$ cat src/rtl/mti_cpi_sequencer.sv
// CPI sequencer for the 2-pulse MTI canceller.
// Counts range bins and pulses, gates the canceller, flags timing faults.
module mti_cpi_sequencer #(
    parameter int RANGE_W = 12,
    parameter int PULSE_W = 8
) (
    input  logic               clk,
    input  logic               rst_n,
    input  logic [RANGE_W-1:0] cfg_num_bins,
    input  logic [PULSE_W-1:0] cfg_num_pulses,
    input  logic               start,
    input  logic               abort,
    input  logic               pulse_sync,
    input  logic               sample_valid,
    output logic               sample_accept,
    output logic               filt_enable,
    output logic               first_pulse,
    output logic [RANGE_W-1:0] range_idx,
    output logic [PULSE_W-1:0] pulse_idx,
    output logic               busy,
    output logic               cpi_done,
    output logic               err_overrun,
    output logic               err_short_pulse
);

    typedef enum logic [1:0] {
        IDLE      = 2'd0,
        WAIT_SYNC = 2'd1,
        COLLECT   = 2'd2,
        DONE      = 2'd3
    } state_e;

    state_e state_q, state_d;

    logic [RANGE_W-1:0] bins_q, bins_d;
    logic [PULSE_W-1:0] pulses_q, pulses_d;
    logic [RANGE_W-1:0] range_q, range_d;
    logic [PULSE_W-1:0] pulse_q, pulse_d;
    logic               ovr_q, ovr_d;
    logic               short_q, short_d;

    logic start_ok;
    logic last_bin;
    logic last_pulse;

    assign start_ok   = start && (cfg_num_bins != '0) && (cfg_num_pulses != '0);
    assign last_bin   = (range_q == bins_q - RANGE_W'(1));
    assign last_pulse = (pulse_q == pulses_q - PULSE_W'(1));

    // State register
    always_ff @(posedge clk or negedge rst_n) begin
        if (!rst_n) begin
            state_q <= IDLE;
        end else begin
            state_q <= state_d;
        end
    end

    // Next-state decode; abort overrides everything
    always_comb begin
        state_d = state_q;
        unique case (state_q)
            IDLE: begin
                if (start_ok) state_d = WAIT_SYNC;
            end
            WAIT_SYNC: begin
                if (pulse_sync) state_d = COLLECT;
            end
            COLLECT: begin
                if (sample_valid && last_bin) begin
                    if (last_pulse)      state_d = DONE;
                    else if (pulse_sync) state_d = COLLECT;
                    else                 state_d = WAIT_SYNC;
                end else if (pulse_sync && last_pulse) begin
                    state_d = DONE;
                end
            end
            DONE: begin
                state_d = IDLE;
            end
            default: state_d = IDLE;
        endcase
        if (abort) state_d = IDLE;
    end

    // Outputs decoded from state and counters
    always_comb begin
        busy          = (state_q != IDLE);
        filt_enable   = (state_q == COLLECT);
        sample_accept = sample_valid && (state_q == COLLECT);
        cpi_done      = (state_q == DONE) && !abort;
        range_idx     = range_q;
        pulse_idx     = pulse_q;
        first_pulse   = (pulse_q == '0) && (state_q != IDLE);
        err_overrun     = ovr_q;
        err_short_pulse = short_q;
    end

    // Counter, config latch and error flag next-state
    always_comb begin
        bins_d   = bins_q;
        pulses_d = pulses_q;
        range_d  = range_q;
        pulse_d  = pulse_q;
        ovr_d    = ovr_q;
        short_d  = short_q;
        unique case (state_q)
            IDLE: begin
                if (start_ok) begin
                    bins_d   = cfg_num_bins;
                    pulses_d = cfg_num_pulses;
                    range_d  = '0;
                    pulse_d  = '0;
                    ovr_d    = 1'b0;
                    short_d  = 1'b0;
                end
            end
            WAIT_SYNC: begin
                if (sample_valid) ovr_d = 1'b1;
                if (pulse_sync)   range_d = '0;
            end
            COLLECT: begin
                if (sample_valid && last_bin) begin
                    // Completing sample; a coincident sync just opens the next pulse
                    if (!last_pulse) begin
                        range_d = '0;
                        pulse_d = pulse_q + PULSE_W'(1);
                    end
                end else if (pulse_sync) begin
                    // Early sync truncates the pulse in progress
                    short_d = 1'b1;
                    if (!last_pulse) begin
                        range_d = '0;
                        pulse_d = pulse_q + PULSE_W'(1);
                    end
                end else if (sample_valid) begin
                    range_d = range_q + RANGE_W'(1);
                end
            end
            DONE: begin
            end
            default: begin
            end
        endcase
        if (abort) begin
            range_d = '0;
            pulse_d = '0;
        end
    end

    // Datapath registers
    always_ff @(posedge clk or negedge rst_n) begin
        if (!rst_n) begin
            bins_q   <= '0;
            pulses_q <= '0;
            range_q  <= '0;
            pulse_q  <= '0;
            ovr_q    <= 1'b0;
            short_q  <= 1'b0;
        end else begin
            bins_q   <= bins_d;
            pulses_q <= pulses_d;
            range_q  <= range_d;
            pulse_q  <= pulse_d;
            ovr_q    <= ovr_d;
            short_q  <= short_d;
        end
    end

endmodule

$ cat config.mk
export PLATFORM = ihp-sg13g2
export DESIGN_NAME = mti_cpi_sequencer
export DESIGN_NICKNAME = d
export VERILOG_FILES = /design/src/rtl/mti_cpi_sequencer.sv
export SDC_FILE = /design/constraint.sdc
export NUM_CORES = 1
export LEC_CHECK = 0
export BUFFER_PORTS_ARGS = -buffer_cell sg13g2_buf_2
export CORE_MARGIN = 18
export CORE_UTILIZATION = 40
export CTS_BUF_LIST = sg13g2_buf_8
export CTS_CLUSTER_SIZE = 4
export DETAILED_ROUTE_END_ITERATION = 16
export PLACE_DENSITY = 0.72
export SLEW_MARGIN = 5
export SYNTH_ARGS = -nofsm -noshare
export SYNTH_HDL_FRONTEND = slang
export SYNTH_SLANG_ARGS = --single-unit
$ cat constraint.sdc
create_clock -name clk -period 2 [get_ports clk]
set_input_delay 0.1 -clock clk [delete_from_list [all_inputs] [get_ports clk]]
set_output_delay 0.1 -clock clk [all_outputs]
set_load 0.01 [all_outputs]
==> impl_metrics.json, run 1 <==
{
  "cts.path.max_buffers": 2,
  "post-dp-hpwl_mm": 8.55,
  "drv_cap": 0,
  "cp_data_arrival_time_ns": 1.92,
  "synth_cell_types": 31,
  "syn_nets": 367,
  "clock_sinks": 44,
  "num-fill-cells": 772,
  "slew_headroom_pct": 87.2,
  "grt_pass1_wl_mm": 17.0,
  "netlist_area_sq_um": 5250,
  "period_minus_slack_ns": 1.87,
  "clk_latency_ns": 0.17,
  "whs_ns": 0.124,
  "critical_path_class": "reg -> reg",
  "setup_violations": 0,
  "ys_seq_elements": 44,
  "grt_pass1_vias": 2742,
  "die_area_sq_um": 22700,
  "routed_wl_mm": 10.7,
  "hold_depth": 2,
  "syn_inst": 341,
  "via_count": 2694,
  "numCtsBuffers": 9,
  "synthMuxAreaShare_pct": 8.98,
  "final_nets": 445,
  "ant_nets": 0,
  "timing.rr.start": "bins_q[0]$_DFFE_PN0P_",
  "power_uw": 2310,
  "grtUsageTotal_pct": 6.61,
  "placed_cell_area_sq_um": 5800,
  "antenna_cells": 0,
  "hp-class": "in -> reg",
  "start_util_pct": 40.5,
  "finalHoldViolCount": 0,
  "crit_required_ns": 2.05,
  "max_freq_mhz": 534,
  "clk_pin_slew_worst_paths_ns": 0.03,
  "postCtsSetupRepairBufs": 0,
  "drt-metal2-wl_mm": 5.42,
  "layout_common_cells": "buf_2, dfrbpq_1, o21ai_1",
  "well_tap_count": 0,
  "tritoncts": "built",
  "peakVddDrop_v": 0.0110,
  "p_leak_uw": 0.461,
  "final_common_cell": "buf_2",
  "hold_path.startpoint": "cfg_num_bins[9]",
  "r2r_end": "pulse_idx[3]$_DFFE_PN0P_",
  "r2r_slack_ns": 0.13,
  "port_buffers": 52,
  "timing.final.crit_share_pct": 93.7,
  "fp.coreArea_sq_um": 13000,
  "drv_fanout": 0,
  "drc": 0,
  "fp-row-count": 30,
  "htree_levels": 3,
  "rsz0062_at_grt": "no",
  "min_to": "bins_q[9]$_DFFE_PN0P_",
  "worstSetupEndpointType": "flip-flop",
  "wl_per_cell_microns": 25.3,
  "area_delta_synth_final_pct": 15.3,
  "antenna_found_initial": 0,
  "drive_gt1_share_pct": 15.9,
  "yosys_most_used_dff": "dfrbpq_1",
  "cts.repair.resized": 0,
  "wl_metal3_mm": 4.81,
  "worstMarginPinSlew_ns": 0.322,
  "powerDensity_nw_per_um2": 382,
  "cp_max_fo": 8,
  "synth_compound_area_share_pct": 12.9,
  "yosys.area_share.simple_pct": 28.0,
  "reg2regPathDepth": 10,
  "grt_max_degree": 9,
  "cp-startpoint": "bins_q[0]$_DFFE_PN0P_",
  "place_congestion": 0.490,
  "cp-start-kind": "flip-flop",
  "finalMaxSlewViolations": 0,
  "status": "finished clean",
  "synth_comb_area_leader": "simple AND/OR/NAND/NOR gates",
  "dr_wl_metal4_microns": 441,
  "synth_xor_area_share_pct": 5.25,
  "die_w_microns": 151,
  "yosys_warnings": 1,
  "grt.overflow.total": 0,
  "root_buffer": "buf_8",
  "die_height_microns": 151,
  "drt_first_pass_iters": 5,
  "tns_ns": 0,
  "clock_skew_ns": 0.00366,
  "hold_buffers": 0,
  "avgSynthCellArea_sq_um": 15.4,
  "ys_seq_area_share_pct": 41.1,
  "postLayoutCellArea_sq_um": 6050,
  "pin_count": 53,
  "via_per_inst": 6.40,
  "drt_iter0_drc": 182
}
## worst max-delay path: stages (launching register included)
cell	delay, ns
dfrbpq_1	0.21
nor4_2	0.21
buf_1	0.21
and4_1	0.19
nor4_1	0.06
or4_1	0.23
o21ai_1	0.16
nand2b_2	0.13
buf_1	0.12
or4_1	0.19
nand3_1	0.05
## power breakdown
group	total (uW)	switching, uW	internal [uW]
Sequential	1390	77.4	1320
Clock	562	226	336
Combinational	354	168	186
Total	2310	472	1840
## per-layer routing
metal / GRT usage (%) / share of wire (%) / vias to the layer above
Metal2: 16.4 / 51 / 1213
Metal1: - / - / 1407
Metal3: 10.7 / 45 / 74
Metal5: 0 / 0 / -
Metal4: 0 / 4.1 / 0
## Yosys cell counts (13+ instances only)
library cell | count | area share [%]
o21ai_1 | 31 | 5.4
nor2_1 | 21 | 2.9
dfrbpq_1 | 44 | 41
and2_1 | 15 | 2.6
nor3_1 | 15 | 2.6
nand2_1 | 22 | 3.0
nor2b_1 | 13 | 2.2
mux2_1 | 26 | 9.0
nor4_1 | 16 | 3.3
inv_1 | 17 | 1.8
a21oi_1 | 19 | 3.3
## through the flow
step / worst slack, ns / std cells / util, %
2_1_floorplan: 0.353 / 341 / -
3_3_place_gp: 0.209 / 406 / 44.8
3_5_place_dp: 0.138 / 406 / 44.8
4_1_cts: 0.122 / 419 / 46.6
5_1_grt: 0.00586 / 421 / 46.7
6_report: 0.127 / 421 / 46.7
## layout make-up
type,instances,area [sq um],area share [%]
Clock buffer,9,212,3.51
Clock inverter,4,21.8,0.360
Inverter,17,92.5,1.53
Multi-Input combinational cell,267,2890,47.8
Sequential cell,44,2160,35.6
Timing Repair Buffer,80,679,11.2
## worst max-delay path by stage
stage	to	slack (ns)	cells after the start
after floorplan	pulse_idx[5]$_DFFE_PN0P_	0.35	9
after global placement	range_idx[8]$_DFFE_PN0P_	0.21	8
after detailed placement	range_idx[2]$_DFFE_PN0P_	0.14	9
after CTS	range_idx[2]$_DFFE_PN0P_	0.12	9
after global routing	pulse_idx[3]$_DFFE_PN0P_	0.006	10
final	pulse_idx[3]$_DFFE_PN0P_	0.13	10
## state kept, by name (all words and copies together), names as in the netlist
register and flops:
bins_q 12, err_overrun 1, state_q 2, pulses_q 8
pulse_idx 8, err_short_pulse 1, range_idx 12
## cells by family after synthesis
family | Yosys count
DFF | 44
xor gates and xnor gates | 19
and+or+nand+nor | 155
buffers and inverters | 30
muxes | 26
AOI/OAI and AO/OA | 67
Note: power is estimated with default switching activity, not from simulation.
==> run 2, diff against run 1 <==
--- a/config.mk
+++ b/config.mk
@@ -11,6 +11,7 @@
 export CTS_BUF_LIST = sg13g2_buf_8
 export CTS_CLUSTER_SIZE = 4
 export DETAILED_ROUTE_END_ITERATION = 16
+export GPL_TIMING_DRIVEN = 0
 export PLACE_DENSITY = 0.72
 export SLEW_MARGIN = 5
 export SYNTH_ARGS = -nofsm -noshare
==> run 2 against run 1 <==
  * The run now ends with negative setup slack unresolved
  * Final cell count increased by 13%
  * Clock power is 2% higher
  * Register-to-register slack got worse by 0.21 ns
  * Critical path type unchanged
  * Critical endpoint is now bins_q[0]$_DFFE_PN0P_
  * Largest cell class unchanged
  * Largest power group unchanged
==> impl_metrics.json, run 2 (synthesis results as in run 1) <==
{
  "clk_pin_slew_worst_paths_ns": 0.03,
  "antenna_cells": 0,
  "finalWorstSetupSlack_ns": -0.0852,
  "r2r_end": "bins_q[0]$_DFFE_PN0P_",
  "clock_sinks": 44,
  "drt_first_pass_iters": 4,
  "grt_max_degree": 9,
  "status": "complete, but fails checks",
  "die_w_microns": 151,
  "routed_wl_mm": 12.0,
  "finalHoldViolCount": 0,
  "grtUsageTotal_pct": 6.92,
  "max_freq_mhz": 480,
  "timing.final.crit_share_pct": 104,
  "final_common_cell": "buf_1",
  "slew_headroom_pct": 85.7,
  "layout_common_cells": "buf_1, buf_2, dfrbpq_1",
  "post-dp-hpwl_mm": 8.56,
  "clock_skew_ns": 0.00258,
  "start_util_pct": 40.5,
  "wl_per_cell_microns": 25.2,
  "violations": "negative setup slack",
  "via_count": 2961,
  "drc": 0,
  "finalMaxSlewViolations": 0,
  "cp-start-kind": "flip-flop",
  "die_area_sq_um": 22700,
  "peakVddDrop_v": 0.00287,
  "htree_levels": 3,
  "drt_iter0_drc": 195,
  "reg2regPathDepth": 25,
  "area_delta_synth_final_pct": 23.9,
  "drv_cap": 0,
  "port_buffers": 52,
  "cp_max_fo": 4,
  "whs_ns": 0.122,
  "period_minus_slack_ns": 2.09,
  "clk_latency_ns": 0.17,
  "cts.path.max_buffers": 2,
  "setup_violations": 1,
  "fp.coreArea_sq_um": 13000,
  "via_per_inst": 6.25,
  "r2r_slack_ns": -0.09,
  "p_leak_uw": 0.437,
  "hold_buffers": 0,
  "antenna_found_initial": 0,
  "well_tap_count": 0,
  "hold_depth": 2,
  "powerDensity_nw_per_um2": 374,
  "power_uw": 2430,
  "hold_path.startpoint": "cfg_num_pulses[5]",
  "grt_pass1_wl_mm": 17.7,
  "grt.overflow.total": 0,
  "numCtsBuffers": 9,
  "place_congestion": 0.489,
  "min_to": "pulses_q[5]$_DFFE_PN0P_",
  "cp_data_arrival_time_ns": 2.14,
  "ant_nets": 0,
  "drv_fanout": 0,
  "worstMarginPinSlew_ns": 0.359,
  "fp-row-count": 30,
  "crit_required_ns": 2.06,
  "timing.rr.start": "bins_q[0]$_DFFE_PN0P_",
  "root_buffer": "buf_8",
  "pin_count": 53,
  "rsz0062_at_grt": "yes",
  "tritoncts": "built",
  "critical_path_class": "reg -> reg",
  "worstSetupEndpointType": "flip-flop",
  "hp-class": "in -> reg",
  "drive_gt1_share_pct": 16.0,
  "die_height_microns": 151,
  "final_nets": 498,
  "dp_slack_ns": -0.106,
  "grt_pass1_vias": 2807
}
==> run 2: changes by cell type in the layout (fill, tap and decap cells not counted), moves of 3 or more <==
cell and change:
buf_1 +49, buf_8 +3, dfrbpq_1 -3, dfrbpq_2 +3
==> run 2: per-stage QoR <==
step / std cells / TNS (ns) / cell area (sq um) / util (%)
floorplan: 341 / 0 / 5250 / -
global placement: 393 / 0 / 5720 / 44.2
detailed placement: 416 / -0.910 / 5890 / 45.5
CTS: 438 / 0 / 6190 / 47.8
global route: 474 / -0.216 / 6510 / 50.2
finish: 474 / -0.0852 / 6510 / 50.2
==> run 2: repair_timing <==
item,in CTS,in global routing
gates resized for setup,1,11
setup buffers,9,38
endpoints found under the setup margin,17,20
pin swaps,4,11
==> run 2: worst max path at each step <==
stage,start,endpoint,cells after the start
after floorplan,bins_q[1]$_DFFE_PN0P_,pulse_idx[5]$_DFFE_PN0P_,9
after global placement,bins_q[1]$_DFFE_PN0P_,pulse_idx[5]$_DFFE_PN0P_,9
after detailed placement,bins_q[1]$_DFFE_PN0P_,pulse_idx[3]$_DFFE_PN0P_,11
after CTS,bins_q[0]$_DFFE_PN0P_,range_idx[1]$_DFFE_PN0P_,13
after global routing,bins_q[0]$_DFFE_PN0P_,bins_q[0]$_DFFE_PN0P_,25
final,bins_q[0]$_DFFE_PN0P_,bins_q[0]$_DFFE_PN0P_,25
==> run 2: final cells by class <==
type / count / area [sq um]
clock inverter: 4 / 21.8
sequential: 44 / 2160
clock buffer: 9 / 212
timing repair buffer: 120 / 1000
inverter: 17 / 92.5
multi-input combinational: 267 / 2910
fill: 758 / 6450
buffer: 13 / 111
==> run 2: worst max-delay path, stage by stage (launching register included) <==
cell,delay (ns)
dfrbpq_2,0.20
buf_1,0.09
buf_1,0.07
buf_1,0.07
buf_1,0.06
buf_1,0.06
buf_1,0.07
buf_1,0.06
buf_1,0.06
buf_1,0.06
buf_1,0.08
buf_1,0.09
buf_1,0.08
buf_1,0.07
buf_1,0.06
buf_1,0.07
buf_1,0.07
buf_1,0.06
buf_1,0.07
buf_1,0.07
buf_1,0.07
buf_1,0.07
buf_1,0.07
buf_1,0.07
buf_1,0.08
mux2_1,0.09
==> run 2: report_power, final <==
part           switching (uW)  internal (uW)
Clock                     239            337
Combinational             214            246
Sequential               77.4           1320
Total                     531           1900
==> run 2: layer usage <==
metal	vias up	global-route usage, %	wire (microns)
Metal5	-	0	0
Metal4	0	0	768
Metal3	118	10.9	5100
Metal2	1326	17.5	6090
Metal1	1517	-	-
==> run 3, diff against run 2 <==
--- a/config.mk
+++ b/config.mk
@@ -7,12 +7,12 @@
 export LEC_CHECK = 0
 export BUFFER_PORTS_ARGS = -buffer_cell sg13g2_buf_2
 export CORE_MARGIN = 18
-export CORE_UTILIZATION = 40
-export CTS_BUF_LIST = sg13g2_buf_8
+export CORE_UTILIZATION = 45
+export CTS_BUF_LIST = sg13g2_buf_2
 export CTS_CLUSTER_SIZE = 4
 export DETAILED_ROUTE_END_ITERATION = 16
 export GPL_TIMING_DRIVEN = 0
-export PLACE_DENSITY = 0.72
+export PLACE_DENSITY = 0.78
 export SLEW_MARGIN = 5
 export SYNTH_ARGS = -nofsm -noshare
 export SYNTH_HDL_FRONTEND = slang
==> run 3 against run 2 <==
  * The flow now finishes without violations
  * Sequential cell count is the same
  * Core utilization rose by 6.1 points
  * Die area decreased by 8.5%
  * Non-clock buffer count is 13 lower
  * Total power shrank 14%
  * Clock-buffer cell count stayed put
  * Final area fell by 1.6%
  * Clock skew is 0.013 ns higher
  * Clock power down 51%
  * Critical path depth is 13 lower
  * Largest power group unchanged
  * Highest routed layer is now Metal5
==> impl_metrics.json, run 3 (synthesis results as in run 1) <==
{
  "status": "finished clean",
  "fp-row-count": 28,
  "tritoncts": "built",
  "drv_fanout": 0,
  "setup_violations": 0,
  "antenna_found_initial": 0,
  "p_sw_share_pct": 21.8,
  "clk_pin_slew_worst_paths_ns": 0.07,
  "finalHoldViolCount": 0,
  "finalMaxSlewViolations": 0,
  "grt_pass1_vias": 2816,
  "postLayoutCellArea_sq_um": 6410,
  "crit_buf_inv": 4,
  "wl_per_cell_microns": 24.5,
  "via_count": 2893,
  "timing.final.crit_share_pct": 93.1,
  "via_per_inst": 6.28,
  "critical_path_class": "reg -> reg",
  "area_delta_synth_final_pct": 22.0,
  "clock_sinks": 44,
  "placed_cell_area_sq_um": 5890,
  "port_buffers": 52,
  "antenna_cells": 0,
  "drt_iter0_drc": 231,
  "period_minus_slack_ns": 1.86,
  "well_tap_count": 0,
  "max_freq_mhz": 537,
  "fp.coreArea_sq_um": 11400,
  "die_height_microns": 144,
  "numCtsBuffers": 9,
  "final_common_cell": "buf_2",
  "num-fill-cells": 630,
  "p_int_uw": 1630,
  "pin_count": 53,
  "cp-start-kind": "flip-flop",
  "crit_required_ns": 2.15,
  "powerDensity_nw_per_um2": 325,
  "place_inst": 416,
  "die_area_sq_um": 20700,
  "slew_headroom_pct": 85.4,
  "grt_pass1_wl_mm": 17.5,
  "die_w_microns": 144,
  "drt_first_pass_iters": 4,
  "worstMarginPinSlew_ns": 0.367,
  "power_uw": 2080,
  "p_sw_uw": 453,
  "cp_cell_sequence": "nor4_2 -> buf_2 -> buf_8 -> buf_8 -> nand4_1 -> mux2_1 -> or4_1 -> o21ai_1 -> nand2b_2 -> buf_2 -> or4_1 -> nand3_1",
  "start_util_pct": 46.1,
  "p_leak_uw": 0.346,
  "cp_data_arrival_time_ns": 2.01,
  "post-dp-hpwl_mm": 8.53,
  "drv_cap": 0,
  "drive_gt1_share_pct": 16.9,
  "critPathTopFamily": "simple AND/OR/NAND/NOR gates",
  "min_to": "pulses_q[1]$_DFFE_PN0P_",
  "reg2regPathDepth": 12,
  "root_buffer": "buf_2",
  "routed_wl_mm": 11.3,
  "worstSetupEndpointType": "flip-flop",
  "whs_ns": 0.0429,
  "ant_nets": 0,
  "cts.path.max_buffers": 2,
  "r2r_end": "pulse_idx[3]$_DFFE_PN0P_",
  "grtUsageTotal_pct": 7.28,
  "htree_levels": 3,
  "clk_latency_ns": 0.27,
  "grt_max_degree": 9,
  "timing.rr.start": "bins_q[3]$_DFFE_PN0P_",
  "layout_common_cells": "buf_2, buf_1, dfrbpq_1",
  "clock_skew_ns": 0.0156,
  "place_congestion": 0.501,
  "pwr-share-comb_pct": 19.9,
  "clockPowerShare_pct": 13.6,
  "peakVddDrop_v": 0.00374,
  "hold_depth": 2,
  "cp_max_fo": 8,
  "hold_path.startpoint": "cfg_num_pulses[1]",
  "final_nets": 485,
  "final_cells": 461,
  "cp_slowest_stage_delay_ns": 0.22,
  "seq_power_share_pct": 66.5,
  "grt.overflow.total": 0,
  "r2r_slack_ns": 0.14,
  "hp-class": "in -> reg",
  "cp_slowest_cell": "or4_1",
  "drc": 0
}
==> run 3: cell types whose count changed in the layout (fill, tap and decap cells not counted), sizes merged <==
cell,before,now
buf,142,115
dlygate4sd3,0,14
==> run 3: worst reg2reg max path, stage by stage (launching register included) <==
cell,delay [ns]
dfrbpq_2,0.21
nor4_2,0.17
buf_2,0.12
buf_8,0.07
buf_8,0.07
nand4_1,0.10
mux2_1,0.16
or4_1,0.22
o21ai_1,0.17
nand2b_2,0.08
buf_2,0.13
or4_1,0.20
nand3_1,0.04
==> run 3: per-stage QoR <==
| step | TNS (ns) | utilization, % | worst slack (ns) |
|---|---|---|---|
| after global placement | 0 | 50.3 | 0.141 |
| after global routing | -0.0111 | 56.3 | -0.0100 |
| final | 0 | 56.3 | 0.137 |
| after floorplan | 0 | - | 0.353 |
| after CTS | 0 | 53.2 | 0.00556 |
| after detailed placement | -0.623 | 51.8 | -0.101 |
==> run 3: cell type report <==
class                      instances  area (sq um)  area share, %
inverter                          17          92.5           1.44
timing repair buffer             107          1030           16.0
buffer                            13           111           1.73
clock buffer                       9          81.6           1.27
sequential                        44          2160           33.7
multi-input combinational        267          2910           45.5
clock inverter                     4          21.8          0.340
==> run 3: per-layer routing <==
metal	GRT usage [%]	routed length [microns]
Metal3	10.6	4600
Metal5	0	23
Metal4	0.0442	589
Metal2	19.7	6060
==> run 3: worst max path at each step <==
stage | cells past startpoint | end | startpoint
final | 12 | pulse_idx[3]$_DFFE_PN0P_ | bins_q[3]$_DFFE_PN0P_
after global routing | 13 | pulse_idx[7]$_DFFE_PN0P_ | bins_q[3]$_DFFE_PN0P_
after floorplan | 9 | pulse_idx[5]$_DFFE_PN0P_ | bins_q[1]$_DFFE_PN0P_
after global placement | 9 | pulse_idx[5]$_DFFE_PN0P_ | bins_q[1]$_DFFE_PN0P_
after detailed placement | 11 | pulse_idx[3]$_DFFE_PN0P_ | bins_q[1]$_DFFE_PN0P_
after CTS | 14 | pulse_idx[3]$_DFFE_PN0P_ | bins_q[0]$_DFFE_PN0P_
==> run 3: what timing repair did <==
action / in CTS / in global routing
setup buffers: 8 / 11
pin swaps: 4 / 7
resized for setup: 1 / 9
setup endpoints to repair: 17 / 23
hold endpoints to repair: 0 / 14
hold buffers: 0 / 14
==> run 3: power groups by stage <==
stage	Combinational (uW)	Clock (uW)	Sequential (uW)
2_1_floorplan	259	0	1380
3_3_place_gp	339	0	1400
3_5_place_dp	365	0	1400
4_1_cts	373	295	1380
5_1_grt	452	326	1390
6_report	414	283	1380
